`src/rtl/reg_scoreboard.sv`:
```
// reg_scoreboard: per-register pending-write tracker for an in-order issue stage.
// Holds decode while a source is still awaiting writeback or a destination
// already has the maximum number of writes in flight. Register 0 is hard-wired zero.
module reg_scoreboard #(
   parameter int NREG    = 32,
   parameter int MAXPEND = 3
) (
   input  logic            clk,
   input  logic            reset,
   input  logic            issue_valid,
   input  logic [4:0]      issue_ra1,
   input  logic [4:0]      issue_ra2,
   input  logic            issue_use1,
   input  logic            issue_use2,
   input  logic            issue_wen,
   input  logic [4:0]      issue_dst,
   output logic            issue_ready,
   input  logic            wb_valid,
   input  logic [4:0]      wb_dst,
   input  logic            flush,
   output logic [NREG-1:0] busy,
   output logic [31:0]     stall_cycles,
   output logic            wb_err
);

   localparam logic [1:0] MAX_CNT = 2'(MAXPEND);

   logic [1:0]      cnt_q [NREG];
   logic [1:0]      cnt_d [NREG];
   logic [31:0]     stall_q, stall_d;
   logic            wb_err_q, wb_err_d;

   logic [1:0]      cnt_ra1, cnt_ra2, cnt_dst, cnt_wb;
   logic            raw_hazard, waw_hazard, fire;
   logic            wb_hit, wb_bad;
   logic [NREG-1:0] inc_sel, dec_sel;

   // Register 0 and addresses beyond NREG always read as "nothing pending".
   function automatic logic [1:0] cnt_of(input logic [4:0] a);
      cnt_of = 2'b00;
      if (a != 5'd0 && int'(a) < NREG) cnt_of = cnt_q[a];
   endfunction

   // Hazard detection from registered counts only, so a same-cycle writeback never unblocks.
   always_comb begin
      cnt_ra1     = cnt_of(issue_ra1);
      cnt_ra2     = cnt_of(issue_ra2);
      cnt_dst     = cnt_of(issue_dst);
      cnt_wb      = cnt_of(wb_dst);
      raw_hazard  = (issue_use1 && cnt_ra1 != 2'b00) || (issue_use2 && cnt_ra2 != 2'b00);
      waw_hazard  = issue_wen && issue_dst != 5'd0 && cnt_dst == MAX_CNT;
      issue_ready = !raw_hazard && !waw_hazard && !flush;
      fire        = issue_valid && issue_ready;
      wb_hit      = wb_valid && wb_dst != 5'd0 && cnt_wb != 2'b00;
      wb_bad      = wb_valid && wb_dst != 5'd0 && cnt_wb == 2'b00 && !flush;
   end

   // Next pending counts: an increment and decrement on the same register cancel; flush clears all.
   always_comb begin
      inc_sel = '0;
      dec_sel = '0;
      for (int i = 0; i < NREG; i++) begin
         cnt_d[i] = cnt_q[i];
      end
      for (int i = 1; i < NREG; i++) begin
         inc_sel[i] = fire && issue_wen && issue_dst == 5'(i) && cnt_q[i] != MAX_CNT;
         dec_sel[i] = wb_hit && wb_dst == 5'(i);
         if (flush) begin
            cnt_d[i] = 2'b00;
         end else if (inc_sel[i] && !dec_sel[i]) begin
            cnt_d[i] = cnt_q[i] + 2'b01;
         end else if (dec_sel[i] && !inc_sel[i]) begin
            cnt_d[i] = cnt_q[i] - 2'b01;
         end
      end
      cnt_d[0] = 2'b00;
   end

   // Saturating stall counter and sticky bad-writeback flag.
   always_comb begin
      stall_d  = stall_q;
      wb_err_d = wb_err_q || wb_bad;
      if (issue_valid && !issue_ready && !flush && stall_q != 32'hFFFF_FFFF) begin
         stall_d = stall_q + 32'd1;
      end
   end

   // Busy vector straight from registered counts.
   always_comb begin
      busy = '0;
      for (int i = 1; i < NREG; i++) begin
         busy[i] = cnt_q[i] != 2'b00;
      end
   end

   assign stall_cycles = stall_q;
   assign wb_err       = wb_err_q;

   // State registers with synchronous active-low reset taking priority over everything.
   always_ff @(posedge clk) begin
      if (!reset) begin
         for (int i = 0; i < NREG; i++) begin
            cnt_q[i] <= 2'b00;
         end
         stall_q  <= '0;
         wb_err_q <= 1'b0;
      end else begin
         for (int i = 0; i < NREG; i++) begin
            cnt_q[i] <= cnt_d[i];
         end
         stall_q  <= stall_d;
         wb_err_q <= wb_err_d;
      end
   end

endmodule

```
`config.mk`:
```
export PLATFORM = ihp-sg13g2
export DESIGN_NAME = reg_scoreboard
export DESIGN_NICKNAME = d
export VERILOG_FILES = /design/src/rtl/reg_scoreboard.sv
export SDC_FILE = /design/constraint.sdc
export NUM_CORES = 1
export LEC_CHECK = 0
export ABC_AREA = 1
export BUFFER_PORTS_ARGS = -buffer_cell sg13g2_buf_4
export CAP_MARGIN = 20
export CORE_MARGIN = 30
export CORE_UTILIZATION = 45
export DETAILED_ROUTE_END_ITERATION = 12
export PLACE_DENSITY = 0.63
export SETUP_SLACK_MARGIN = 0.2
export SYNTH_ARGS = -nofsm -noshare
export SYNTH_HDL_FRONTEND = slang
export SYNTH_SLANG_ARGS = --single-unit
```
`constraint.sdc`:
```
create_clock -name clk -period 1.6 [get_ports clk]
set_input_delay 0.08 -clock clk [delete_from_list [all_inputs] [get_ports clk]]
set_output_delay 0.08 -clock clk [all_outputs]
set_load 0.05 [all_outputs]
```
==> out/results.tsv, run 1 <==
stage	metric	value	unit
routing	first_iter_violations	615	
global_routing	grt_pass1_wl	65600	um
clock_network	cts_root_buf	buf_8	
status	failed_checks	max-fanout violations, negative setup slack	
routing	first_pass_iters	6	
timing	post-route-period-util	128	%
timing	fin_ws	-447	ps
layout	antennaDiodeCount	0	
routing	vias_per_cell	5.40	
synth	yosys_warnings	1	
floorplanning	fp.dieW	239	um
critical_path	crit_arrival	2220	ps
job	drv_cap	0	
critical_path	critPathCaptureType	register	
critical_path	start_kind	register	
clock_network	cts_tree	built	
status	status	finished, violations left	
power_and_ir_drop	ir_drop	15.8	mV
placed_design	port_buffers	92	
timing	timing.fmax	489	MHz
timing	fin_crit	2050	ps
synth	synthesis.area	0.0144	mm^2
synth	synth.most_common_cell	nand2_1	
clock_network	clockBufferDepth	2	
synth	ys.flop_type	dfrbpq_1	
placed_design	pre_cts_slack	-383	ps
layout	drive_gt1_share	34.4	%
timing	skew	5.58	ps
placed_design	placed_area	0.0191	mm^2
placed_design	routabilityCongestion	0.559	
synth	ys_top_cells_by_area	dfrbpq_1, nand2_1, nor2_1, nand3_1, a21oi_1	
synth	ys_seq_area_share	32.3	%
critical_path	crit_buf_inv	18	
routing	antenna_left	0	
global_routing	grt_overflow	0	
floorplanning	rows	47	
clock_network	cts_buffers	17	
synth	synth_commonest_cells	nand2_1, nor2_1, nand3_1	
layout	design_area	0.0227	mm^2
timing	drv_fanout	1	
synth	syn_area_per_cell	11.9	um^2
layout	area_growth	57.7	%
layout	nets	1908	
floorplanning	start_util	45.4	%
timing	finalSetupViolCount	95	
power_and_ir_drop	p_per_area	280	mW/mm^2
layout	fill_cells	1592	
floorplanning	io_pins	94	
routing	finalWirelength	46700	um
timing	maxSlewHeadroom	87.6	%
clock_network	clk_pin_slew	30	ps
routing	wl_per_cell	24.7	um
global_routing	grt_start_max_net_pins	17	
placed_design	dp_hpwl	34500	um
synth	synth_top_area_cell	dfrbpq_1	
power_and_ir_drop	p_leak	0.733	uW
critical_path	path_max_fanout	2	
critical_path	worst_path_most_repeated_cell	buf_1	
timing	rsz0062_at_grt	yes	
routing	drcViolationCount	0	
timing	hold_violations	0	
floorplanning	tapCellCount	0	
clock_network	clk_latency	310	ps
critical_path	cp_slowest_stage_delay	190	ps
synth	synth_cell_types	34	
synth	ys_seq_elements	95	
global_routing	grt_pass1_vias	9615	
synth	syn-instance-count	1213	
critical_path	cp_slowest_cell	dfrbpq_2	
timing	worst_pin_slew	311	ps
floorplanning	fp.dieArea	0.0571	mm^2
critical_path	critPathKind	register to register	
timing	maxSlewViolCount	0	
routing	vias	10225	
clock_network	cts.sinks	95	
global_routing	antenna_found_initial	0	
clock_network	htreeDepth	4	
critical_path	critPathTopFamily	buffers and inverters	
floorplanning	dieHeight	239	um
hold_path	worstHoldPathType	input port to register	
critical_path	crit_chain	nand2_2 > nor2_2 > nand3_1 > buf_1 > buf_2 > buf_1 > buf_2 > buf_8 > buf_8 > buf_2 > buf_2 > buf_1 > buf_1 > buf_1 > buf_1 > buf_1 > buf_1 > buf_1 > buf_1 > buf_1 > nor2_2 > inv_2 > a21oi_2	
synth	synth_top_area_share	32.3	%
global_routing	grtUsageTotal	9.96	%
critical_path	crit_required	1770	ps
floorplanning	core_area	0.0317	mm^2
[worst paths after layout]
check / from / endpoint / slack [ps] / cells past startpoint
worst max register to register: stall_cycles[0]$_SDFFE_PN0P_ / stall_cycles[5]$_SDFFE_PN0P_ / -450 / 23
worst max-delay path: stall_cycles[0]$_SDFFE_PN0P_ / stall_cycles[5]$_SDFFE_PN0P_ / -450 / 23
worst min register to register: wb_err$_SDFF_PN0_ / wb_err$_SDFF_PN0_ / 310 / 2
worst min-delay path: wb_valid / wb_err$_SDFF_PN0_ / 60 / 5
[what timing repair did]
item,in CTS,in global routing
gates cloned,0,0
hold endpoints to repair,5,0
endpoints found under the setup margin,95,95
pin swaps,41,95
setup buffers,84,50
hold buffers,1,0
resized for setup,100,211
[per-layer routing]
metal	vias to the layer above	global-route usage (%)	wire, um
Metal5	-	0	78
Metal4	14	0.234	2820
Metal3	441	16.9	21200
Metal2	4574	23.4	22600
Metal1	5196	-	-
[flip-flops by register name, indices dropped and copies added (netlist names)]
signal	flops
cnt_q	62
stall_cycles	32
wb_err	1
[kinds of logic after synthesis]
group / count (synthesis) / share of synthesized area (%)
xor+xnor: 29 / 2.92
other cells: 2 / 0.101
simple gates: 806 / 47.7
flops: 95 / 32.3
compound gates: 115 / 7.55
buf+inv: 166 / 9.47
[where the power goes]
part           internal [uW]  switching (uW)
clock network           1590             831
registers               3230            3.08
logic                    308             392
[layout by cell type (no fill, tap or decap), types with 4 or more instances in the layout]
cell | synthesis | routed
buf_1 | 13 | 378
nand2_1 | 258 | 182
nand2_2 | 53 | 129
nor2_1 | 171 | 116
nor2_2 | 58 | 113
nand3_1 | 110 | 110
buf_4 | 3 | 104
tiehi | 1 | 95
inv_1 | 107 | 81
dfrbpq_1 | 95 | 77
buf_2 | 8 | 64
a21oi_1 | 79 | 54
buf_8 | 13 | 51
nor3_2 | 7 | 41
inv_2 | 12 | 35
a21oi_2 | 0 | 25
buf_16 | 2 | 25
nor3_1 | 55 | 21
o21ai_1 | 20 | 20
nor2b_1 | 31 | 20
nand2b_1 | 26 | 20
xnor2_1 | 18 | 18
dfrbpq_2 | 0 | 18
nor2b_2 | 4 | 15
nand4_1 | 14 | 14
nand2b_2 | 7 | 13
inv_4 | 8 | 11
xor2_1 | 11 | 11
a22oi_1 | 10 | 10
or2_2 | 0 | 5
and2_1 | 5 | 4
[worst min-delay path: stages]
cell and delay (ps):
buf_4 60, inv_1 30, a21oi_1 60, nand2_1 40, o21ai_1 60
[metrics by stage]
stage,power [uW],instances,setup TNS [ps],utilization (%),hold WS [ps]
floorplan,3580,1307,-6340,-,166
global placement,3780,1726,-21020,60.2,262
detailed placement,3780,1726,-23160,60.2,261
CTS,6260,1842,-15090,66.8,39.4
global route,6520,1892,-46500,71.6,40.3
finish,6350,1892,-33500,71.6,60.0
[layout make-up]
| cell class | count | area [um^2] | share of cell area, % |
|---|---|---|---|
| inverters | 127 | 827 | 3.64 |
| clock buffers | 30 | 844 | 3.71 |
| clock inverters | 1 | 5.44 | 0.0240 |
| tie cells | 96 | 697 | 3.07 |
| flip-flops and latches | 95 | 4690 | 20.6 |
| multi-input cells | 950 | 9320 | 41.0 |
| repair buffers | 593 | 6340 | 27.9 |
Power figures use the tool's default switching activity.
==> run 2: changes to the inputs <==
--- a/config.mk
+++ b/config.mk
@@ -5,13 +5,13 @@
 export SDC_FILE = /design/constraint.sdc
 export NUM_CORES = 1
 export LEC_CHECK = 0
-export ABC_AREA = 1
 export BUFFER_PORTS_ARGS = -buffer_cell sg13g2_buf_4
-export CAP_MARGIN = 20
+export CAP_MARGIN = 5
+export CORE_ASPECT_RATIO = 1.5
 export CORE_MARGIN = 30
 export CORE_UTILIZATION = 45
 export DETAILED_ROUTE_END_ITERATION = 12
-export PLACE_DENSITY = 0.63
+export PLACE_DENSITY = 0.64
 export SETUP_SLACK_MARGIN = 0.2
 export SYNTH_ARGS = -nofsm -noshare
 export SYNTH_HDL_FRONTEND = slang
==> out/results.tsv, run 2 <==
stage	metric	value	unit	change
floorplanning	rows	56		+19%
floorplanning	core_area	0.0302	mm^2	-4.9%
clock_network	cts_tree	built		
power_and_ir_drop	p_leak	0.797	uW	+8.7%
layout	most-common-layout-cells	buf_1, buf_4, tiehi		
routing	first_pass_iters	4		-2
layout	final_common_cell	buf_1		
routing	antenna_left	0		unchanged
synth	synth_commonest_cells	dfrbpq_1, nor2_1, nand2_1		
clock_network	clk_latency	300	ps	about the same
clock_network	clk_pin_slew	30	ps	about the same
global_routing	grt_pass1_wl	58100	um	-12%
timing	finalSetupViolCount	95		unchanged
floorplanning	dieHeight	275	um	+15%
clock_network	cts_buffers	17		unchanged
critical_path	crit_required	1780	ps	about the same
power_and_ir_drop	ir_drop	5.80	mV	-63%
synth	syn_area_per_cell	15.2	um^2	+28%
global_routing	grt_pass1_vias	7709		-20%
global_routing	grt_overflow	0		unchanged
floorplanning	start_util	45.8	%	+0.33 points
timing	skew	5.75	ps	+0.170 ps
synth	synth.most_common_cell	dfrbpq_1		
synth	synth_top_area_cell	dfrbpq_1		
placed_design	dp_hpwl	31300	um	-9.2%
synth	synth_top_area_share	33.7	%	+1.4 points
timing	worst_pin_slew	507	ps	+196 ps
clock_network	cts.sinks	95		unchanged
critical_path	start_kind	register		
routing	first_iter_violations	622		+1.1%
layout	drive_gt1_share	23.7	%	-11 points
routing	drcViolationCount	0		unchanged
floorplanning	fp.dieArea	0.0557	mm^2	-2.4%
critical_path	path_max_fanout	2		unchanged
synth	yosys_warnings	1		unchanged
routing	finalWirelength	39300	um	-16%
clock_network	cts_root_buf	buf_8		
clock_network	clockBufferDepth	2		unchanged
placed_design	routabilityCongestion	0.542		-3.1%
synth	synth_cell_types	40		+18%
synth	synthesis.area	0.0138	mm^2	-4.2%
floorplanning	fp.dieW	203	um	-15%
routing	vias_per_cell	5.82		+7.8%
synth	syn-instance-count	907		-25%
status	failed_checks	max-fanout violations, negative setup slack		
critical_path	crit_arrival	2260	ps	+40 ps
timing	maxSlewViolCount	0		unchanged
floorplanning	tapCellCount	0		unchanged
layout	nets	1427		-25%
critical_path	critPathCaptureType	register		
layout	largest_reg_flops	62		unchanged
timing	rsz0062_at_grt	yes		
synth	ys_top_cells_by_area	dfrbpq_1, xnor2_1, mux4_1, nor4_2, mux2_1		
layout	design_area	0.0194	mm^2	-15%
power_and_ir_drop	p_per_area	324	mW/mm^2	+16%
global_routing	grt_start_max_net_pins	17		unchanged
routing	vias	8224		-20%
synth	ys_seq_area_share	33.7	%	+1.4 points
timing	drv_fanout	1		unchanged
status	status	finished, violations left		
placed_design	placed_area	0.0176	mm^2	-8.0%
layout	antennaDiodeCount	0		unchanged
job	drv_cap	0		unchanged
layout	area_growth	40.4	%	
synth	ys_seq_elements	95		unchanged
timing	fin_ws	-482	ps	-34.8 ps
timing	fin_crit	2080	ps	+34.8 ps
global_routing	grtUsageTotal	9.26	%	-0.70 points
synth	ys.flop_type	dfrbpq_1		
global_routing	antenna_found_initial	0		unchanged
timing	timing.fmax	480	MHz	-1.7%
timing	maxSlewHeadroom	79.8	%	-7.8 points
routing	wl_per_cell	27.9	um	+13%
timing	hold_violations	0		unchanged
floorplanning	io_pins	94		unchanged
timing	post-route-period-util	130	%	+2.2 points
layout	fill_cells	1603		+0.69%
clock_network	cts_hold_buf	0		-1
layout	regMostFlops	cnt_q		
critical_path	critPathKind	register to register		
clock_network	htreeDepth	4		unchanged
timing	whs	55.5	ps	-4.44 ps
hold_path	worstHoldPathType	input port to register		
placed_design	port_buffers	92		unchanged
run 2: cell types whose count changed after synthesis, moves of 35 or more:
cell     before  now
nand2_2      53    0
xnor2_1      18   55
nor2_1      171   81
nand3_1     110   67
and2_1        5   65
nand2_1     258   71
a21oi_1      79   35
nor2_2       58    5
mux2_1        0   35
inv_1       107   31
nor3_1       55   15
run 2: critical path, stage by stage, from the launching register on:
cell	delay (ps)
dfrbpq_2	180
buf_2	70
and2_2	90
buf_1	60
buf_1	70
buf_1	70
buf_1	60
buf_1	60
buf_1	60
buf_1	70
buf_2	80
buf_1	70
buf_1	60
buf_1	60
buf_1	70
buf_1	70
buf_1	70
buf_1	70
buf_1	70
buf_1	70
buf_1	70
buf_1	60
buf_1	60
buf_2	70
buf_2	70
a22oi_1	80
nand3_1	70
run 2: power by group:
| part | switching [uW] | internal [uW] |
|---|---|---|
| sequential | 1.71 | 3220 |
| combinational | 341 | 312 |
| clock | 800 | 1600 |
run 2: worst paths after layout:
path | startpoint | end | slack (ps) | depth (start not counted)
min reg2reg | stall_cycles[31]$_SDFFE_PN0P_ | stall_cycles[31]$_SDFFE_PN0P_ | 310 | 2
max reg2reg | cnt_q[26][0]$_SDFFE_PP0P_ | cnt_q[26][1]$_SDFFE_PP0P_ | -480 | 26
min | flush | wb_err$_SDFF_PN0_ | 60 | 4
max | cnt_q[26][0]$_SDFFE_PP0P_ | cnt_q[26][1]$_SDFFE_PP0P_ | -480 | 26
run 2: stage by stage:
| step | cells | setup slack (ps) | total power, uW | util [%] | setup TNS, ps |
|---|---|---|---|---|---|
| floorplan | 1001 | -155 | 3640 | - | -4850 |
| finish | 1412 | -482 | 6280 | 64.3 | -31150 |
| global placement | 1324 | -374 | 3800 | 58.3 | -27100 |
| CTS | 1399 | -275 | 6280 | 63.4 | -19010 |
| global route | 1412 | -580 | 6460 | 64.3 | -40940 |
| detailed placement | 1324 | -383 | 3810 | 58.3 | -28450 |
run 2: area by class of cell:
cell class	instances	area (um^2)	share of cell area, %
Multi-Input combinational cell	694	8240	42.5
Timing Repair Buffer	463	4690	24.2
Sequential cell	95	4700	24.2
Inverter	32	205	1.06
Tie cell	96	697	3.59
Clock buffer	31	851	4.39
Clock inverter	1	5.44	0.0281
run 2: what timing repair did:
item                                    CTS  global route
setup buffers                            43            13
endpoints found under the setup margin   96            96
pin swaps                                49            17
resized for setup                        82            29
run 2: metal layers:
metal,routed length (um),GRT usage (%),share of wire (%),vias to the layer above
Metal1,-,-,-,4131
Metal3,14600,12.1,37,378
Metal4,3470,1.12,8.8,2
Metal5,9,0,0.023,-
Metal2,21200,25.4,54,3713
run 2: kinds of logic after synthesis:
group           Yosys count  share of synthesized area (%)
simple gates            470                           33.6
buf+inv                 116                           8.12
compound gates          101                           7.16
flops                    95                           33.7
xor+xnor                 68                           7.15
mux                      55                           10.1
other cells               2                          0.105
==> run 3: changes to the inputs <==
--- a/config.mk
+++ b/config.mk
@@ -5,13 +5,14 @@
 export SDC_FILE = /design/constraint.sdc
 export NUM_CORES = 1
 export LEC_CHECK = 0
+export ABC_AREA = 1
 export BUFFER_PORTS_ARGS = -buffer_cell sg13g2_buf_4
 export CAP_MARGIN = 5
 export CORE_ASPECT_RATIO = 1.5
 export CORE_MARGIN = 30
 export CORE_UTILIZATION = 45
 export DETAILED_ROUTE_END_ITERATION = 12
-export PLACE_DENSITY = 0.64
+export PLACE_DENSITY = 0.61
 export SETUP_SLACK_MARGIN = 0.2
 export SYNTH_ARGS = -nofsm -noshare
 export SYNTH_HDL_FRONTEND = slang
==> constraint.sdc (replaced) <==
create_clock -name clk -period 2 [get_ports clk]
set_input_delay 0.1 -clock clk [delete_from_list [all_inputs] [get_ports clk]]
set_output_delay 0.1 -clock clk [all_outputs]
set_load 0.05 [all_outputs]
==> out/results.tsv, run 3 (synthesis results as in run 1) <==
stage	metric	value	unit	change
routing	finalWirelength	43500	um	+11%
timing	maxSlewHeadroom	87.8	%	+8.0 points
critical_path	crit_cells	18		-31%
routing	first_iter_violations	619		-0.48%
power_and_ir_drop	p_per_area	242	mW/mm^2	-25%
timing	whs	115	ps	+59.5 ps
power_and_ir_drop	ir_drop	6.55	mV	+13%
timing	post-route-period-util	95.3	%	
placed_design	port_buffers	92		unchanged
clock_network	cts_tree	built		
critical_path	crit_arrival	1810	ps	-450 ps
layout	seq_area	0.00470	mm^2	+0.12%
layout	largest_reg_flops	62		unchanged
clock_network	cts.sinks	95		unchanged
job	drv_cap	0		unchanged
critical_path	cp_slowest_stage_delay	210	ps	+30 ps
timing	tns	0	ps	+31,150 ps
power_and_ir_drop	total_power	4880	uW	-22%
layout	multi_input_area	0.00922	mm^2	+12%
critical_path	r2r_slack	110	ps	+590 ps
hold_path	worstHoldPathType	input port to register		
layout	antennaDiodeCount	0		unchanged
routing	vias_per_cell	5.66		-2.8%
layout	final_common_cell	buf_1		
floorplanning	rows	57		+1.8%
clock_network	cts_buffers	17		unchanged
timing	rsz0062_at_grt	yes		
floorplanning	core_area	0.0313	mm^2	+3.8%
layout	drive_gt1_share	34.6	%	+11 points
routing	drcViolationCount	0		unchanged
routing	wl_per_cell	26.4	um	-5.1%
global_routing	grt_pass1_vias	8549		+11%
routing	vias	9319		+13%
placed_design	dp_hpwl	34900	um	+11%
status	status	finished, violations left		
clock_network	clockBufferDepth	2		unchanged
global_routing	grt_start_max_net_pins	17		unchanged
critical_path	crit_chain	inv_2 > nand2_2 > buf_1 > buf_1 > buf_1 > buf_1 > buf_1 > buf_1 > buf_1 > buf_1 > buf_1 > buf_1 > buf_1 > buf_1 > buf_1 > buf_1 > buf_1 > buf_4		
timing	fin_crit	1910	ps	
timing	fin_ws	94.5	ps	+576 ps
clock_network	cts_root_buf	buf_8		
critical_path	worst_path_most_repeated_cell	buf_1		
routing	antenna_left	0		unchanged
floorplanning	dieHeight	279	um	+1.7%
critical_path	critPathCaptureType	output pin		
critical_path	crit_buf_inv	17		-26%
global_routing	antenna_found_initial	0		unchanged
timing	hold_violations	0		unchanged
global_routing	grt_pass1_wl	61300	um	+5.6%
floorplanning	tapCellCount	0		unchanged
placed_design	pre_cts_slack	32.1	ps	+415 ps
critical_path	cp_slowest_cell	dfrbpq_1		
routing	first_pass_iters	4		unchanged
timing	maxSlewViolCount	0		unchanged
critical_path	r2r_cells	21		-19%
floorplanning	start_util	46.0	%	+0.24 points
status	failed_checks	max-fanout violations		
timing	skew	13.5	ps	+7.73 ps
critical_path	reg2reg_from	cnt_q[20][0]$_SDFFE_PP0P_		
power_and_ir_drop	p_leak	0.815	uW	+2.3%
layout	nets	1675		+17%
clock_network	clk_pin_slew	30	ps	about the same
layout	regMostFlops	cnt_q		
critical_path	critPathKind	register to output pin		
floorplanning	io_pins	94		unchanged
critical_path	path_max_fanout	4		+2
floorplanning	fp.dieArea	0.0575	mm^2	+3.2%
layout	post-route-util	64.4	%	+0.15 points
critical_path	start_kind	register		
critical_path	critPathTopFamily	buffers and inverters		
critical_path	critical_path.endpoint	busy[5]		
critical_path	reg2reg_to	cnt_q[3][1]$_SDFFE_PP0P_		
critical_path	crit_required	1900	ps	+120 ps
layout	most-common-layout-cells	buf_1, nand2_1, nor2_1		
clock_network	htreeDepth	4		unchanged
global_routing	grtUsageTotal	9.68	%	+0.42 points
layout	fill_cells	1750		+9.2%
placed_design	routabilityCongestion	0.551		+1.8%
timing	worst_pin_slew	307	ps	-200 ps
timing	timing.fmax	525	MHz	
clock_network	clk_latency	310	ps	about the same
critical_path	cp-startpoint	cnt_q[5][0]$_SDFFE_PP0P_		
floorplanning	fp.dieW	206	um	+1.5%
layout	area_growth	40.0	%	
timing	finalSetupViolCount	0		-100%
global_routing	grt_overflow	0		unchanged
timing	drv_fanout	1		unchanged
-- run 3: how the worst min path moves through the flow --
stage	cells after the start	end	start	slack, ps
6_report	5	wb_err$_SDFF_PN0_	wb_valid	120
3_5_place_dp	2	wb_err$_SDFF_PN0_	wb_err$_SDFF_PN0_	280
5_1_grt	5	wb_err$_SDFF_PN0_	wb_valid	110
3_3_place_gp	2	wb_err$_SDFF_PN0_	wb_err$_SDFF_PN0_	280
2_1_floorplan	2	stall_cycles[2]$_SDFFE_PN0P_	reset	190
4_1_cts	5	wb_err$_SDFF_PN0_	wb_valid	70
-- run 3: per-stage QoR --
stage / instances / area [um^2]
after floorplan: 1307 / 15100
after global placement: 1531 / 17300
after detailed placement: 1531 / 17300
after CTS: 1585 / 18500
after global routing: 1646 / 20200
final: 1646 / 20200
-- run 3: cell type report --
| cell class | instances | area share (%) |
|---|---|---|
| Timing Repair Buffer | 360 | 19.8 |
| Clock inverter | 1 | 0.0270 |
| Multi-Input combinational cell | 950 | 45.7 |
| Tie cell | 96 | 3.45 |
| Sequential cell | 95 | 23.3 |
| Inverter | 127 | 4.00 |
| Clock buffer | 17 | 3.71 |
-- run 3: where the power goes --
part | switching, uW | internal, uW | total, uW
clock network | 628 | 1200 | 1830
logic | 288 | 179 | 467
registers | 2.54 | 2580 | 2580
total | 918 | 3960 | 4880
-- run 3: layer usage --
| metal | vias to the layer above | wire length, um | track usage (%) |
|---|---|---|---|
| Metal5 | - | 47 | 0 |
| Metal4 | 4 | 3710 | 0.688 |
| Metal3 | 410 | 16800 | 13.5 |
| Metal2 | 4188 | 23000 | 26.0 |
| Metal1 | 4717 | - | - |
-- run 3: repair_timing --
item	CTS	global route
pin swaps	26	106
resized for setup	57	244
endpoints found under the setup margin	91	95
endpoints found under the hold margin	6	0
setup buffers	35	61
hold buffers	1	0
-- run 3: worst reg2reg max path, delay by kind of cell, from the launching register on --
kind            cells  stage delay (ps)
compound gates      1               70
buf+inv             5              450
flops               1              180
simple gates       15             1070
